--- src/rtl/muldiv_unit.sv ---
// Iterative RV32M multiply/divide unit: one result bit per cycle on a shared
// shift/add-subtract datapath, with a sign fix-up cycle before completion.
module muldiv_unit #(
   parameter int XLEN = 32
) (
   input  logic            clock,
   input  logic            clear,
   input  logic            start,
   input  logic [2:0]      func,
   input  logic [XLEN-1:0] opA,
   input  logic [XLEN-1:0] opB,
   input  logic            kill,
   output logic            busy,
   output logic            done,
   output logic [XLEN-1:0] result
);

   localparam int CW = $clog2(XLEN);

   typedef enum logic [1:0] {IDLE, ITER, FIX, DONE} state_t;

   state_t            state_q, state_d;
   logic [2:0]        func_q, func_d;
   logic [CW-1:0]     cnt_q, cnt_d;
   logic [XLEN-1:0]   mag_q, mag_d;
   logic [2*XLEN-1:0] acc_q, acc_d;
   logic              neg_q, neg_d;
   logic              rem_neg_q, rem_neg_d;
   logic [XLEN-1:0]   result_q, result_d;

   // Launch-time operand decode
   logic            is_div_in, a_signed, b_signed, a_neg, b_neg;
   logic [XLEN-1:0] a_mag, b_mag;
   logic            div_zero, div_ovf, special;

   always_comb begin
      is_div_in = func[2];
      a_signed  = (func == 3'd1) || (func == 3'd2) || (func == 3'd4) || (func == 3'd6);
      b_signed  = (func == 3'd1) || (func == 3'd4) || (func == 3'd6);
      a_neg     = a_signed & opA[XLEN-1];
      b_neg     = b_signed & opB[XLEN-1];
      a_mag     = a_neg ? (~opA) + XLEN'(1) : opA;
      b_mag     = b_neg ? (~opB) + XLEN'(1) : opB;
      div_zero  = (opB == '0);
      div_ovf   = ((func == 3'd4) || (func == 3'd6)) &&
                  (opA == {1'b1, {(XLEN-1){1'b0}}}) && (&opB);
      special   = is_div_in && (div_zero || div_ovf);
   end

   // Shared datapath: acc holds {hi, lo} = product or {remainder, quotient}
   logic              is_div_q;
   logic [XLEN-1:0]   acc_hi, acc_lo;
   logic [XLEN:0]     rem_sh, add_a, add_b;
   logic [XLEN+1:0]   sum;

   always_comb begin
      is_div_q = func_q[2];
      acc_hi   = acc_q[2*XLEN-1:XLEN];
      acc_lo   = acc_q[XLEN-1:0];
      rem_sh   = {acc_hi, acc_lo[XLEN-1]};
      add_a    = is_div_q ? rem_sh : {1'b0, acc_hi};
      if (is_div_q) begin
         add_b = ~{1'b0, mag_q};
      end else if (acc_lo[0]) begin
         add_b = {1'b0, mag_q};
      end else begin
         add_b = '0;
      end
      // For divide, bit XLEN+1 is the no-borrow flag of rem_sh - divisor
      sum = {1'b0, add_a} + {1'b0, add_b} + {{(XLEN+1){1'b0}}, is_div_q};
   end

   // Sign fix-up and result selection
   logic [2*XLEN-1:0] prod_fix;
   logic [XLEN-1:0]   quot_fix, rem_fix, fix_val;

   always_comb begin
      prod_fix = neg_q ? (~acc_q) + (2*XLEN)'(1) : acc_q;
      quot_fix = neg_q ? (~acc_lo) + XLEN'(1) : acc_lo;
      rem_fix  = rem_neg_q ? (~acc_hi) + XLEN'(1) : acc_hi;
      case (func_q)
         3'd0:                 fix_val = prod_fix[XLEN-1:0];
         3'd1, 3'd2, 3'd3:     fix_val = prod_fix[2*XLEN-1:XLEN];
         3'd4, 3'd5:           fix_val = quot_fix;
         default:              fix_val = rem_fix;
      endcase
   end

   always_comb begin
      state_d   = state_q;
      func_d    = func_q;
      cnt_d     = cnt_q;
      mag_d     = mag_q;
      acc_d     = acc_q;
      neg_d     = neg_q;
      rem_neg_d = rem_neg_q;
      result_d  = result_q;

      case (state_q)
         IDLE, DONE: begin
            state_d = IDLE;
            if (start && !kill) begin
               func_d    = func;
               cnt_d     = CW'(XLEN-1);
               neg_d     = a_neg ^ b_neg;
               rem_neg_d = 1'b0;
               state_d   = special ? FIX : ITER;
               if (!is_div_in) begin
                  mag_d = a_mag;
                  acc_d = {{XLEN{1'b0}}, b_mag};
               end else if (div_zero) begin
                  // Preloaded so FIX passes the special results through untouched
                  neg_d = 1'b0;
                  acc_d = {opA, {XLEN{1'b1}}};
               end else if (div_ovf) begin
                  neg_d = 1'b0;
                  acc_d = {{XLEN{1'b0}}, opA};
               end else begin
                  mag_d     = b_mag;
                  acc_d     = {{XLEN{1'b0}}, a_mag};
                  rem_neg_d = a_neg;
               end
            end
         end
         ITER: begin
            if (kill) begin
               state_d = IDLE;
            end else begin
               if (is_div_q) begin
                  if (sum[XLEN+1]) begin
                     acc_d = {sum[XLEN-1:0], acc_lo[XLEN-2:0], 1'b1};
                  end else begin
                     acc_d = {rem_sh[XLEN-1:0], acc_lo[XLEN-2:0], 1'b0};
                  end
               end else begin
                  acc_d = {sum[XLEN:0], acc_lo[XLEN-1:1]};
               end
               cnt_d = cnt_q - CW'(1);
               if (cnt_q == '0) begin
                  state_d = FIX;
               end
            end
         end
         FIX: begin
            if (kill) begin
               state_d = IDLE;
            end else begin
               result_d = fix_val;
               state_d  = DONE;
            end
         end
         default: state_d = IDLE;
      endcase
   end

   always_ff @(posedge clock or posedge clear) begin
      if (clear) begin
         state_q   <= IDLE;
         func_q    <= '0;
         cnt_q     <= '0;
         mag_q     <= '0;
         acc_q     <= '0;
         neg_q     <= 1'b0;
         rem_neg_q <= 1'b0;
         result_q  <= '0;
      end else begin
         state_q   <= state_d;
         func_q    <= func_d;
         cnt_q     <= cnt_d;
         mag_q     <= mag_d;
         acc_q     <= acc_d;
         neg_q     <= neg_d;
         rem_neg_q <= rem_neg_d;
         result_q  <= result_d;
      end
   end

   assign busy   = (state_q == ITER) || (state_q == FIX);
   assign done   = (state_q == DONE);
   assign result = result_q;

endmodule

--- config.mk ---
export PLATFORM = ihp-sg13g2
export DESIGN_NAME = muldiv_unit
export DESIGN_NICKNAME = d
export VERILOG_FILES = /design/src/rtl/muldiv_unit.sv
export SDC_FILE = /design/constraint.sdc
export NUM_CORES = 1
export LEC_CHECK = 0
export BUFFER_PORTS_ARGS = -buffer_cell sg13g2_buf_2
export CAP_MARGIN = 5
export CORE_ASPECT_RATIO = 0.5
export CORE_MARGIN = 24
export CORE_UTILIZATION = 57
export CTS_CLUSTER_DIAMETER = 120
export DETAILED_ROUTE_END_ITERATION = 12
export GPL_TIMING_DRIVEN = 0
export PLACE_DENSITY = 0.81
export SYNTH_ARGS = -nofsm -noshare
export SYNTH_HDL_FRONTEND = slang
export SYNTH_SLANG_ARGS = --single-unit
--- constraint.sdc ---
create_clock -name clock -period 4.4 [get_ports clock]
set_input_delay 0.88 -clock clock [delete_from_list [all_inputs] [get_ports clock]]
set_output_delay 0.88 -clock clock [all_outputs]
set_load 0.01 [all_outputs]
======== Word-level counts from Yosys, hierarchy flattened ========
Cells that the tools add are included.
cells by class
  $add $sub $neg .......................... 8
  mux-type cells .......................... 35
  bitwise logic cells ..................... 10
  reductions and logical operators ........ 26
  eq/ne operators ......................... 18
operators with widths
  operator               number
  $mux 64                7
  $mux 32                9
  $add 32x1->32 const B  4
  $not 32->32            4
  $pmux 64 s2            1
  $pmux 32 s3            1
  $mux 33                2
  $add 64x1->64 const B  1
  $not 64->64            1
  $add 33x33->34         1
  $add 34x1->34          1
  $not 32->33            1
  $eq 32x32->1 const B   1
  $logic_not 32->1       1
  $reduce_and 32->1      1
  $eq 3x3->1 const B     4
  $mux 2                 5
  $mux 5                 2
  $pmux 5 s2             1
  $eq 3x2->1 const B     3
  $logic_or 1x1->1       8
  $ne 2x2->1 const B     4
  $eq 3x1->1 const B     2
  $mux 1                 6
  other kinds (19)       26
storage, ports and cells
  input port bits ......................... 71
  output and inout bits ................... 34
  flip-flop bits (word level) ............. 140
  word-level logic and storage cells ...... 105

======== Logic depth before layout (Yosys ltp) ========
Gate-level depths: netlist of run 1.
  depth in word-level cells ............... 11
  mapped depth ............................ 19
  depth with buffers taken out ............ 12

======== Worst setup path before layout of run 1 ========
OpenSTA, ideal clock, no wires.
  kind .................................... input to register
  from .................................... input opA[2]
  to ...................................... register mag_q[4]
  stages on the path ...................... 16
  required time ........................... 4.278 ns
  path buffers ............................ 5
  arrival ................................. 2.663 ns
  setup slack ............................. 1.615 ns
  setup time .............................. 0.122 ns
  cells stage by stage .................... buf_4 nor4_2 nand4_1 nor4_2 nand4_1 nor3_2 nand2b_1 buf_4 nor4_2 and4_1 a21oi_2 nand2_2 buf_8 buf_16 buf_16 mux2_1
on the way
  cells in the longest elaborated chain, start to end .. 5
  elaborated cells on any way between the ends .. 9
  classes of those cells .................. 1 x add/sub; 2 x eq/ne; 2 x mux; 1 x bitwise; 3 x reduce/logical
ends and longest elaborated chain
  what                                                   RTL line  RTL
  start: declaration                                     10        input logic [XLEN-1:0] opA,
  branches (longest 5 deep; another with $add 32x1->32)  --
  end signal: assignment                                 170       mag_q <= mag_d;
  end: declaration                                       25        logic [XLEN-1:0] mag_q, mag_d;
Several ways; the timed one is not identified.
A chain may end at the register's enable or synchronous reset.

======== Final worst setup path of run 1 ========
  from .................................... register func_q[2]
  to ...................................... register acc_q[33]
on the way
  cells in the longest elaborated chain, start to end .. 7
  elaborated cells on any way between the ends .. 8
  classes of those cells .................. 2 x add/sub; 6 x mux
ends and longest elaborated chain
  what                               RTL line  RTL
  start: declaration                 23        logic [2:0] func_q, func_d;
  start signal: assignment           168       func_q <= func_d;
  $mux 33, on equally long branches  61, 62
  $add 33x33->34                     70        sum = {1'b0, add_a} + {1'b0, add_b} + {{(XLEN+1){1'b0}}, is_div_q};
  $add 34x1->34                      70
  $mux 64                            130       if (sum[XLEN+1]) begin
  $mux 64 *                          129       if (is_div_q) begin
  $mux 64 *                          126       if (kill) begin
  $pmux 64 s2 *                      99        case (state_q)
  end signal: assignment             162       acc_q <= '0;
  end signal: assignment             171       acc_q <= acc_d;
  end: declaration                   26        logic [2*XLEN-1:0] acc_q, acc_d;
Mark *: on every way between the ends. The rest lies on a longest branch, timed or not. The select of a mux whose other input is x is not followed.

==> results of run 1 <==
[through the flow]
step                      utilization  cells  TNS (ns)
after CTS                      0.6766   2525         0
after detailed placement       0.6282   2464    -1.834
after global routing           0.6768   2525         0
after global placement         0.6040   2306    -13.51
final                          0.6768   2525         0
after floorplan                     -   2236         0
[cells in the final DEF (no fill, tap or decap), types with 11 or more instances in the layout]
cell type | netlist | routed
a21o_1 | 21 | 21
a21oi_1 | 142 | 142
a221oi_1 | 50 | 50
a22oi_1 | 78 | 78
and2_1 | 39 | 39
buf_1 | 238 | 391
buf_16 | 2 | 51
buf_2 | 48 | 123
buf_4 | 27 | 27
buf_8 | 15 | 15
dfrbpq_1 | 140 | 140
inv_1 | 69 | 81
mux2_1 | 97 | 97
nand2_1 | 258 | 258
nand2b_1 | 65 | 65
nand3_1 | 43 | 43
nand3b_1 | 23 | 23
nand4_1 | 25 | 25
nor2_1 | 144 | 144
nor2b_1 | 41 | 41
nor3_1 | 52 | 52
nor4_1 | 16 | 16
o21ai_1 | 284 | 284
or2_1 | 38 | 38
or3_1 | 17 | 17
or4_1 | 11 | 11
xnor2_1 | 171 | 171
xor2_1 | 56 | 56
[cell families after synthesis]
family / Yosys count / share of synthesized area
XOR/XNOR: 227 / 0.1179
buffers and inverters: 400 / 0.1210
flip-flops: 140 / 0.2454
AO/OA/AOI/OAI: 576 / 0.2046
multiplexers: 97 / 0.06299
AND/OR/NAND/NOR: 796 / 0.2480
[flip-flops by register name (all words and copies together), names as in the netlist]
| signal | cells |
|---|---|
| acc_q | 64 |
| mag_q | 32 |
| result | 32 |
| cnt_q | 5 |
| func_q | 3 |
| state_q | 2 |
| neg_q | 1 |
| rem_neg_q | 1 |
[layer usage]
layer	up-vias	track usage
Metal5	-	0.01384
Metal1	8216	-
Metal2	8223	0.3303
Metal4	207	0.01782
Metal3	1563	0.2820
[worst max-delay path by stage]
| stage | startpoint | end | slack, ns | depth (start not counted) |
|---|---|---|---|---|
| floorplan | clear | acc_q[0] | 0.92 | 1 |
| global placement | clear | acc_q[39] | -0.16 | 2 |
| detailed placement | func_q[2] | acc_q[59] | -0.13 | 22 |
| CTS | func_q[2] | acc_q[5] | 0.06 | 23 |
| global route | func_q[2] | acc_q[4] | 0.03 | 23 |
| finish | func_q[2] | acc_q[33] | 0.04 | 22 |
[repair_timing]
item	in CTS	in global routing
pin swaps	0	0
gates resized for setup	2	3
hold buffers	0	0
endpoints found under the setup margin	26	32
[worst max-delay path, delay by kind of cell, from the launching register on]
| family | cells | cell delay, ns |
|---|---|---|
| buf+inv | 19 | 3.46 |
| simple gates | 2 | 0.40 |
| compound gates | 1 | 0.19 |
| flops | 1 | 0.19 |
[power by group through the flow]
| stage | Clock, mW | Sequential (mW) | Combinational, mW |
|---|---|---|---|
| after floorplan | 0 | 2.67 | 4.79 |
| after global placement | 0 | 2.67 | 6.46 |
| after detailed placement | 0 | 2.67 | 6.85 |
| after CTS | 2.21 | 2.66 | 6.94 |
| after global routing | 2.27 | 2.69 | 7.64 |
| final | 2.23 | 2.66 | 7.25 |
[synth_stat cells, drive strengths merged]
library cell / n
buf: 330
o21ai: 284
nand2: 259
xnor2: 171
nor2: 144
a21oi: 143
dfrbpq: 140
mux2: 97
a22oi: 78
inv: 70
nand2b: 65
nor3: 56
xor2: 56
a221oi: 50
nand3: 43
nor2b: 41
and2: 39
or2: 38
nand4: 25
nand3b: 23
a21o: 21
nor4: 21
or3: 17
or4: 11
and3: 7
and4: 7
[final cells by class]
cell class / instances / area [µm²] / share of cell area
Inverter: 70 / 382.8 / 0.01195
Timing Repair Buffer: 228 / 1791 / 0.05592
Clock buffer: 49 / 2223 / 0.06941
Clock inverter: 12 / 65.32 / 0.002040
Sequential cell: 140 / 6858 / 0.2142
Buffer: 330 / 2999 / 0.09365
Multi-Input combinational cell: 1696 / 17700 / 0.5529
==> results.sh, run 1 <==
export IMPL_antenna_found_initial=0
export IMPL_arrival_ns=4.53
export IMPL_power_total_mw=12.13
export IMPL_portBuffers=70
export IMPL_min_period_ns=4.359
export IMPL_worst_slew_pin_slew_ns=0.5518
export IMPL_die_w_um=361.1
export IMPL_htreeDepth=5
export IMPL_peakVddDrop_mv=9.460
export IMPL_fin_ws_ns=0.04071
export IMPL_fp_dieArea_um2=73880
export IMPL_hp_start="result[17]"
export IMPL_synth_fp_nets=2307
export IMPL_synth_top_cell_by_area="dfrbpq_1"
export IMPL_p_sw_mw=5.202
export IMPL_start_util=0.5906
export IMPL_routed_wl_metal4_um=10650
export IMPL_clockBufferDepth=3
export IMPL_fin_skew_ns=0.008843
export IMPL_p_per_area_nw_per_um2=378.8
export IMPL_endpoint_kind="flip-flop"
export IMPL_worst_r2r_endpoint="acc_q[33]"
export IMPL_path_cells="buf_4 -> buf_1 -> buf_4 -> buf_1 -> buf_8 -> buf_2 -> buf_8 -> buf_2 -> buf_8 -> buf_1 -> buf_1 -> buf_2 -> buf_2 -> buf_2 -> buf_2 -> buf_1 -> buf_1 -> buf_2 -> nand2_1 -> buf_1 -> nor2_1 -> a21o_1"
export IMPL_drv_fanout=1
export IMPL_setup_viol=0
export IMPL_p_int_mw=6.928
export IMPL_min_path_type="flip-flop to flip-flop"
export IMPL_clkSinkCount=140
export IMPL_ctsRootBufferMaster="buf_16"
export IMPL_outcome="finished, violations left"
export IMPL_drive_gt1_frac=0.09030
export IMPL_taps=0
export IMPL_syn_area_um2=27950
export IMPL_fillers=2420
export IMPL_grt_max_degree=17
export IMPL_yosys_area_top_type_share=0.2454
export IMPL_min_period_over_period=0.9907
export IMPL_ys_seq_area_frac=0.2454
export IMPL_grt_overflow=0
export IMPL_sw_frac_of_total=0.4288
export IMPL_vias=18210
export IMPL_detail_route_antenna_nets=0
export IMPL_fmax_mhz=229.4
export IMPL_cts_buffers=49
export IMPL_rsz0062_at_grt="no"
export IMPL_cp_required_ns=4.57
export IMPL_clockPowerShare=0.184
export IMPL_highest_layer="Metal5"
export IMPL_crit_type="flip-flop to flip-flop"
export IMPL_cpPeakStageDelay_ns=0.33
export IMPL_yosys_top_cells_area="dfrbpq_1 (25%), o21ai_1 (9.2%), xnor2_1 (8.9%), nand2_1 (6.7%), mux2_1 (6.3%)"
export IMPL_hold_end="result[17]"
export IMPL_grt_usage=0.1599
export IMPL_chipHeight_um=204.6
export IMPL_drv_cap=0
export IMPL_cp_start_kind="flip-flop"
export IMPL_final_area_um2=32020
export IMPL_slew_headroom=0.7799
export IMPL_hold_viol=0
export IMPL_wl_metal2_um=34930
export IMPL_dpl_cell_area_um2=29730
export IMPL_dp_slack_ns=-0.1324
export IMPL_rows=40
export IMPL_violations="fanout limit"
export IMPL_hpwlAfterDp_um=75870
export IMPL_clock_latency_ns=0.30
export IMPL_syn2layout_area_growth_pct=14.60
export IMPL_cts_tree="done"
export IMPL_first_global_vias=16880
export IMPL_reg2reg_from="func_q[2]"
export IMPL_via_per_inst=7.211
export IMPL_finalMaxSlewViolations=0
export IMPL_ys_warnings_count=1
export IMPL_antenna_cells=0
export IMPL_wl_metal3_um=44310
export IMPL_r2r_setup_slack_ns=0.04
export IMPL_wire_per_inst_um=36.95
export IMPL_core_area_um2=47320
export IMPL_wirelength_um=93290
export IMPL_hold_depth=2
export IMPL_p_seq_frac=0.219
export IMPL_cp_max_fo=8
export IMPL_grt_pass1_wl_um=133500
export IMPL_postSynthAreaPerCell_um2=12.50
export IMPL_leakagePower_nw=1170
export IMPL_critPathSlowestCell="nor2_1"
export IMPL_holdWs_ns=0.2953
export IMPL_drt_iter0_drc=2392
export IMPL_ios=105
export IMPL_drc=0
export IMPL_post_cts_setup_buffers=0
export IMPL_synth_cells=2236
export IMPL_path_clk_slew_ns=0.02
export IMPL_ys_types=35
export IMPL_ff2ff_path_depth=22
export IMPL_combPwrFrac=0.597
export IMPL_firstDrtPassIters=5
export IMPL_nets=2586
export IMPL_ys_seq_elements=140
export IMPL_place_congestion=0.5865
Power figures use the tool's default switching activity.
==> inputs of run 2 (changes only) <==
--- a/config.mk
+++ b/config.mk
@@ -8,12 +8,11 @@
 export BUFFER_PORTS_ARGS = -buffer_cell sg13g2_buf_2
 export CAP_MARGIN = 5
 export CORE_ASPECT_RATIO = 0.5
-export CORE_MARGIN = 24
 export CORE_UTILIZATION = 57
 export CTS_CLUSTER_DIAMETER = 120
 export DETAILED_ROUTE_END_ITERATION = 12
-export GPL_TIMING_DRIVEN = 0
 export PLACE_DENSITY = 0.81
+export SETUP_SLACK_MARGIN = 0.2
 export SYNTH_ARGS = -nofsm -noshare
 export SYNTH_HDL_FRONTEND = slang
 export SYNTH_SLANG_ARGS = --single-unit
==> run 2 against run 1 <==
The flow still finishes with violations (fanout limit); clock skew is 0.0034 ns lower; clock-buffer cell count stayed put; register-to-register slack improved by 0.87 ns; routed wire length shrank 21%; combinational power is 22% lower; via count decreased by 11%; final cell count fell by 9.9%; critical path depth is 5 lower; hold slack about the same; sequential power increased by 19%; critical path type unchanged; largest cell class unchanged; largest power group unchanged; highest routed layer unchanged.
==> results.sh, run 2 (synthesis results as in run 1) <==
export IMPL_outcome="finished, violations left"
export IMPL_violations="fanout limit"
export IMPL_leakagePower_nw=1354
export IMPL_arrival_ns=3.64
export IMPL_antenna_found_initial=0
export IMPL_core_area_um2=48430
export IMPL_rows=41
export IMPL_critPathSlowestCell="nand4_1"
export IMPL_grt_usage=0.1417
export IMPL_taps=0
export IMPL_grt_overflow=0
export IMPL_fin_skew_ns=0.005426
export IMPL_worst_slew_pin_slew_ns=0.5412
export IMPL_p_per_area_nw_per_um2=371.2
export IMPL_hold_buffers=0
export IMPL_firstDrtPassIters=5
export IMPL_wire_per_inst_um=32.48
export IMPL_hp_start="cnt_q[2]"
export IMPL_peakVddDrop_mv=10.57
export IMPL_cp_max_fo=8
export IMPL_ios=105
export IMPL_final_common_cell="o21ai_1"
export IMPL_fp_dieArea_um2=66690
export IMPL_cp_start_kind="flip-flop"
export IMPL_slew_headroom=0.7842
export IMPL_drt_iter0_drc=1477
export IMPL_largest_reg_flops=64
export IMPL_stdcell_count=2275
export IMPL_largest_register="acc_q"
export IMPL_path_cells="buf_2 -> buf_1 -> buf_1 -> buf_1 -> nand2b_1 -> nand2_1 -> or2_1 -> a221oi_1 -> o21ai_1 -> nand2_1 -> nand4_1 -> nand3_1 -> nand4_1 -> buf_1 -> mux2_1 -> nand2_1 -> a22oi_1"
export IMPL_antenna_cells=0
export IMPL_power_total_mw=11.02
export IMPL_crit_type="flip-flop to flip-flop"
export IMPL_chipHeight_um=191.6
export IMPL_dpl_cell_area_um2=27390
export IMPL_drc=0
export IMPL_path_clk_slew_ns=0.02
export IMPL_endpoint_kind="flip-flop"
export IMPL_via_per_inst=7.127
export IMPL_min_path_type="flip-flop to flip-flop"
export IMPL_rsz0062_at_grt="no"
export IMPL_final_cell_mix="o21ai_1 (284), nand2_1 (258), buf_1 (199), xnor2_1 (171), nor2_1 (144)"
export IMPL_nets=2336
export IMPL_syn2layout_area_growth_pct=6.214
export IMPL_hold_viol=0
export IMPL_min_period_ns=3.487
export IMPL_tns_ns=0
export IMPL_wirelength_um=73890
export IMPL_finalMaxSlewViolations=0
export IMPL_drive_gt1_frac=0.07473
export IMPL_reg2reg_from="func_q[2]"
export IMPL_crit_top_cell="buf_1"
export IMPL_die_w_um=348.1
export IMPL_start_util=0.5770
export IMPL_grt_max_degree=17
export IMPL_cts_tree="done"
export IMPL_ctsRootBufferMaster="buf_16"
export IMPL_first_global_vias=15310
export IMPL_clkSinkCount=140
export IMPL_clockBufferDepth=3
export IMPL_place_inst=2214
export IMPL_drv_fanout=1
export IMPL_cts_buffers=49
export IMPL_grt_pass1_wl_um=109200
export IMPL_cp_startpoint="func_q[2]"
export IMPL_holdWs_ns=0.2949
export IMPL_fmax_mhz=286.8
export IMPL_htreeDepth=5
export IMPL_drv_cap=0
export IMPL_place_congestion=0.5660
export IMPL_min_period_over_period=0.7925
export IMPL_hpwlAfterDp_um=58300
export IMPL_cpPeakStageDelay_ns=0.46
export IMPL_setup_viol=0
export IMPL_cp_required_ns=4.56
export IMPL_clock_latency_ns=0.29
export IMPL_post_cts_resized=0
export IMPL_final_area_um2=29680
export IMPL_post_cts_setup_buffers=0
export IMPL_portBuffers=104
export IMPL_vias=16210
export IMPL_fillers=2613
export IMPL_detail_route_antenna_nets=0
## run 2: cell types whose count changed in the layout (fill, tap and decap cells not counted), sizes merged
cell,change
buf,-250
## run 2: path summary, 6_finish.rpt
check | slack [ns] | to | depth (start not counted)
min in group asynchronous | 0.99 | acc_q[28] | 2
max | 0.91 | acc_q[43] | 17
min | 0.29 | cnt_q[2] | 1
max in group asynchronous | 2.41 | mag_q[14] | 6
min reg2reg | 0.29 | cnt_q[2] | 1
max reg2reg | 0.91 | acc_q[43] | 17
## run 2: power breakdown
| part | internal (mW) | total, mW | switching (mW) |
|---|---|---|---|
| clock network | 1.62 | 2.22 | 0.602 |
| registers | 2.54 | 3.16 | 0.620 |
| logic | 2.27 | 5.63 | 3.37 |
## run 2: metal layers
layer | wire, µm | share of wire | GRT usage | vias to the layer above
Metal1 | - | - | - | 7696
Metal2 | 30750 | 0.42 | 0.3120 | 7454
Metal3 | 35880 | 0.49 | 0.2473 | 999
Metal4 | 6383 | 0.086 | 0.01027 | 65
Metal5 | 867 | 0.012 | 0.003885 | -
## run 2: area by class of cell
class / instances / area (µm²) / share of cell area
clock inverter: 12 / 65.32 / 0.002201
clock buffer: 49 / 2223 / 0.07488
sequential: 140 / 6858 / 0.2311
multi-input combinational: 1696 / 17700 / 0.5965
inverter: 70 / 382.8 / 0.01290
timing repair buffer: 308 / 2448 / 0.08246
## run 2: critical path, delay by kind of cell (launching register included)
kind                   cells  cell delay (ns)
muxes                      1             0.18
and+or+nand+nor            8             1.49
AOI/OAI and AO/OA          3             0.40
buffers and inverters      5             0.98
DFF                        1             0.30
## run 2: through the flow
stage | setup slack, ns | util
after detailed placement | 0.8342 | 0.5657
after floorplan | 0.9229 | -
after global placement | 0.8959 | 0.5657
after global routing | 0.6931 | 0.6129
after CTS | 1.044 | 0.6129
final | 0.9129 | 0.6129
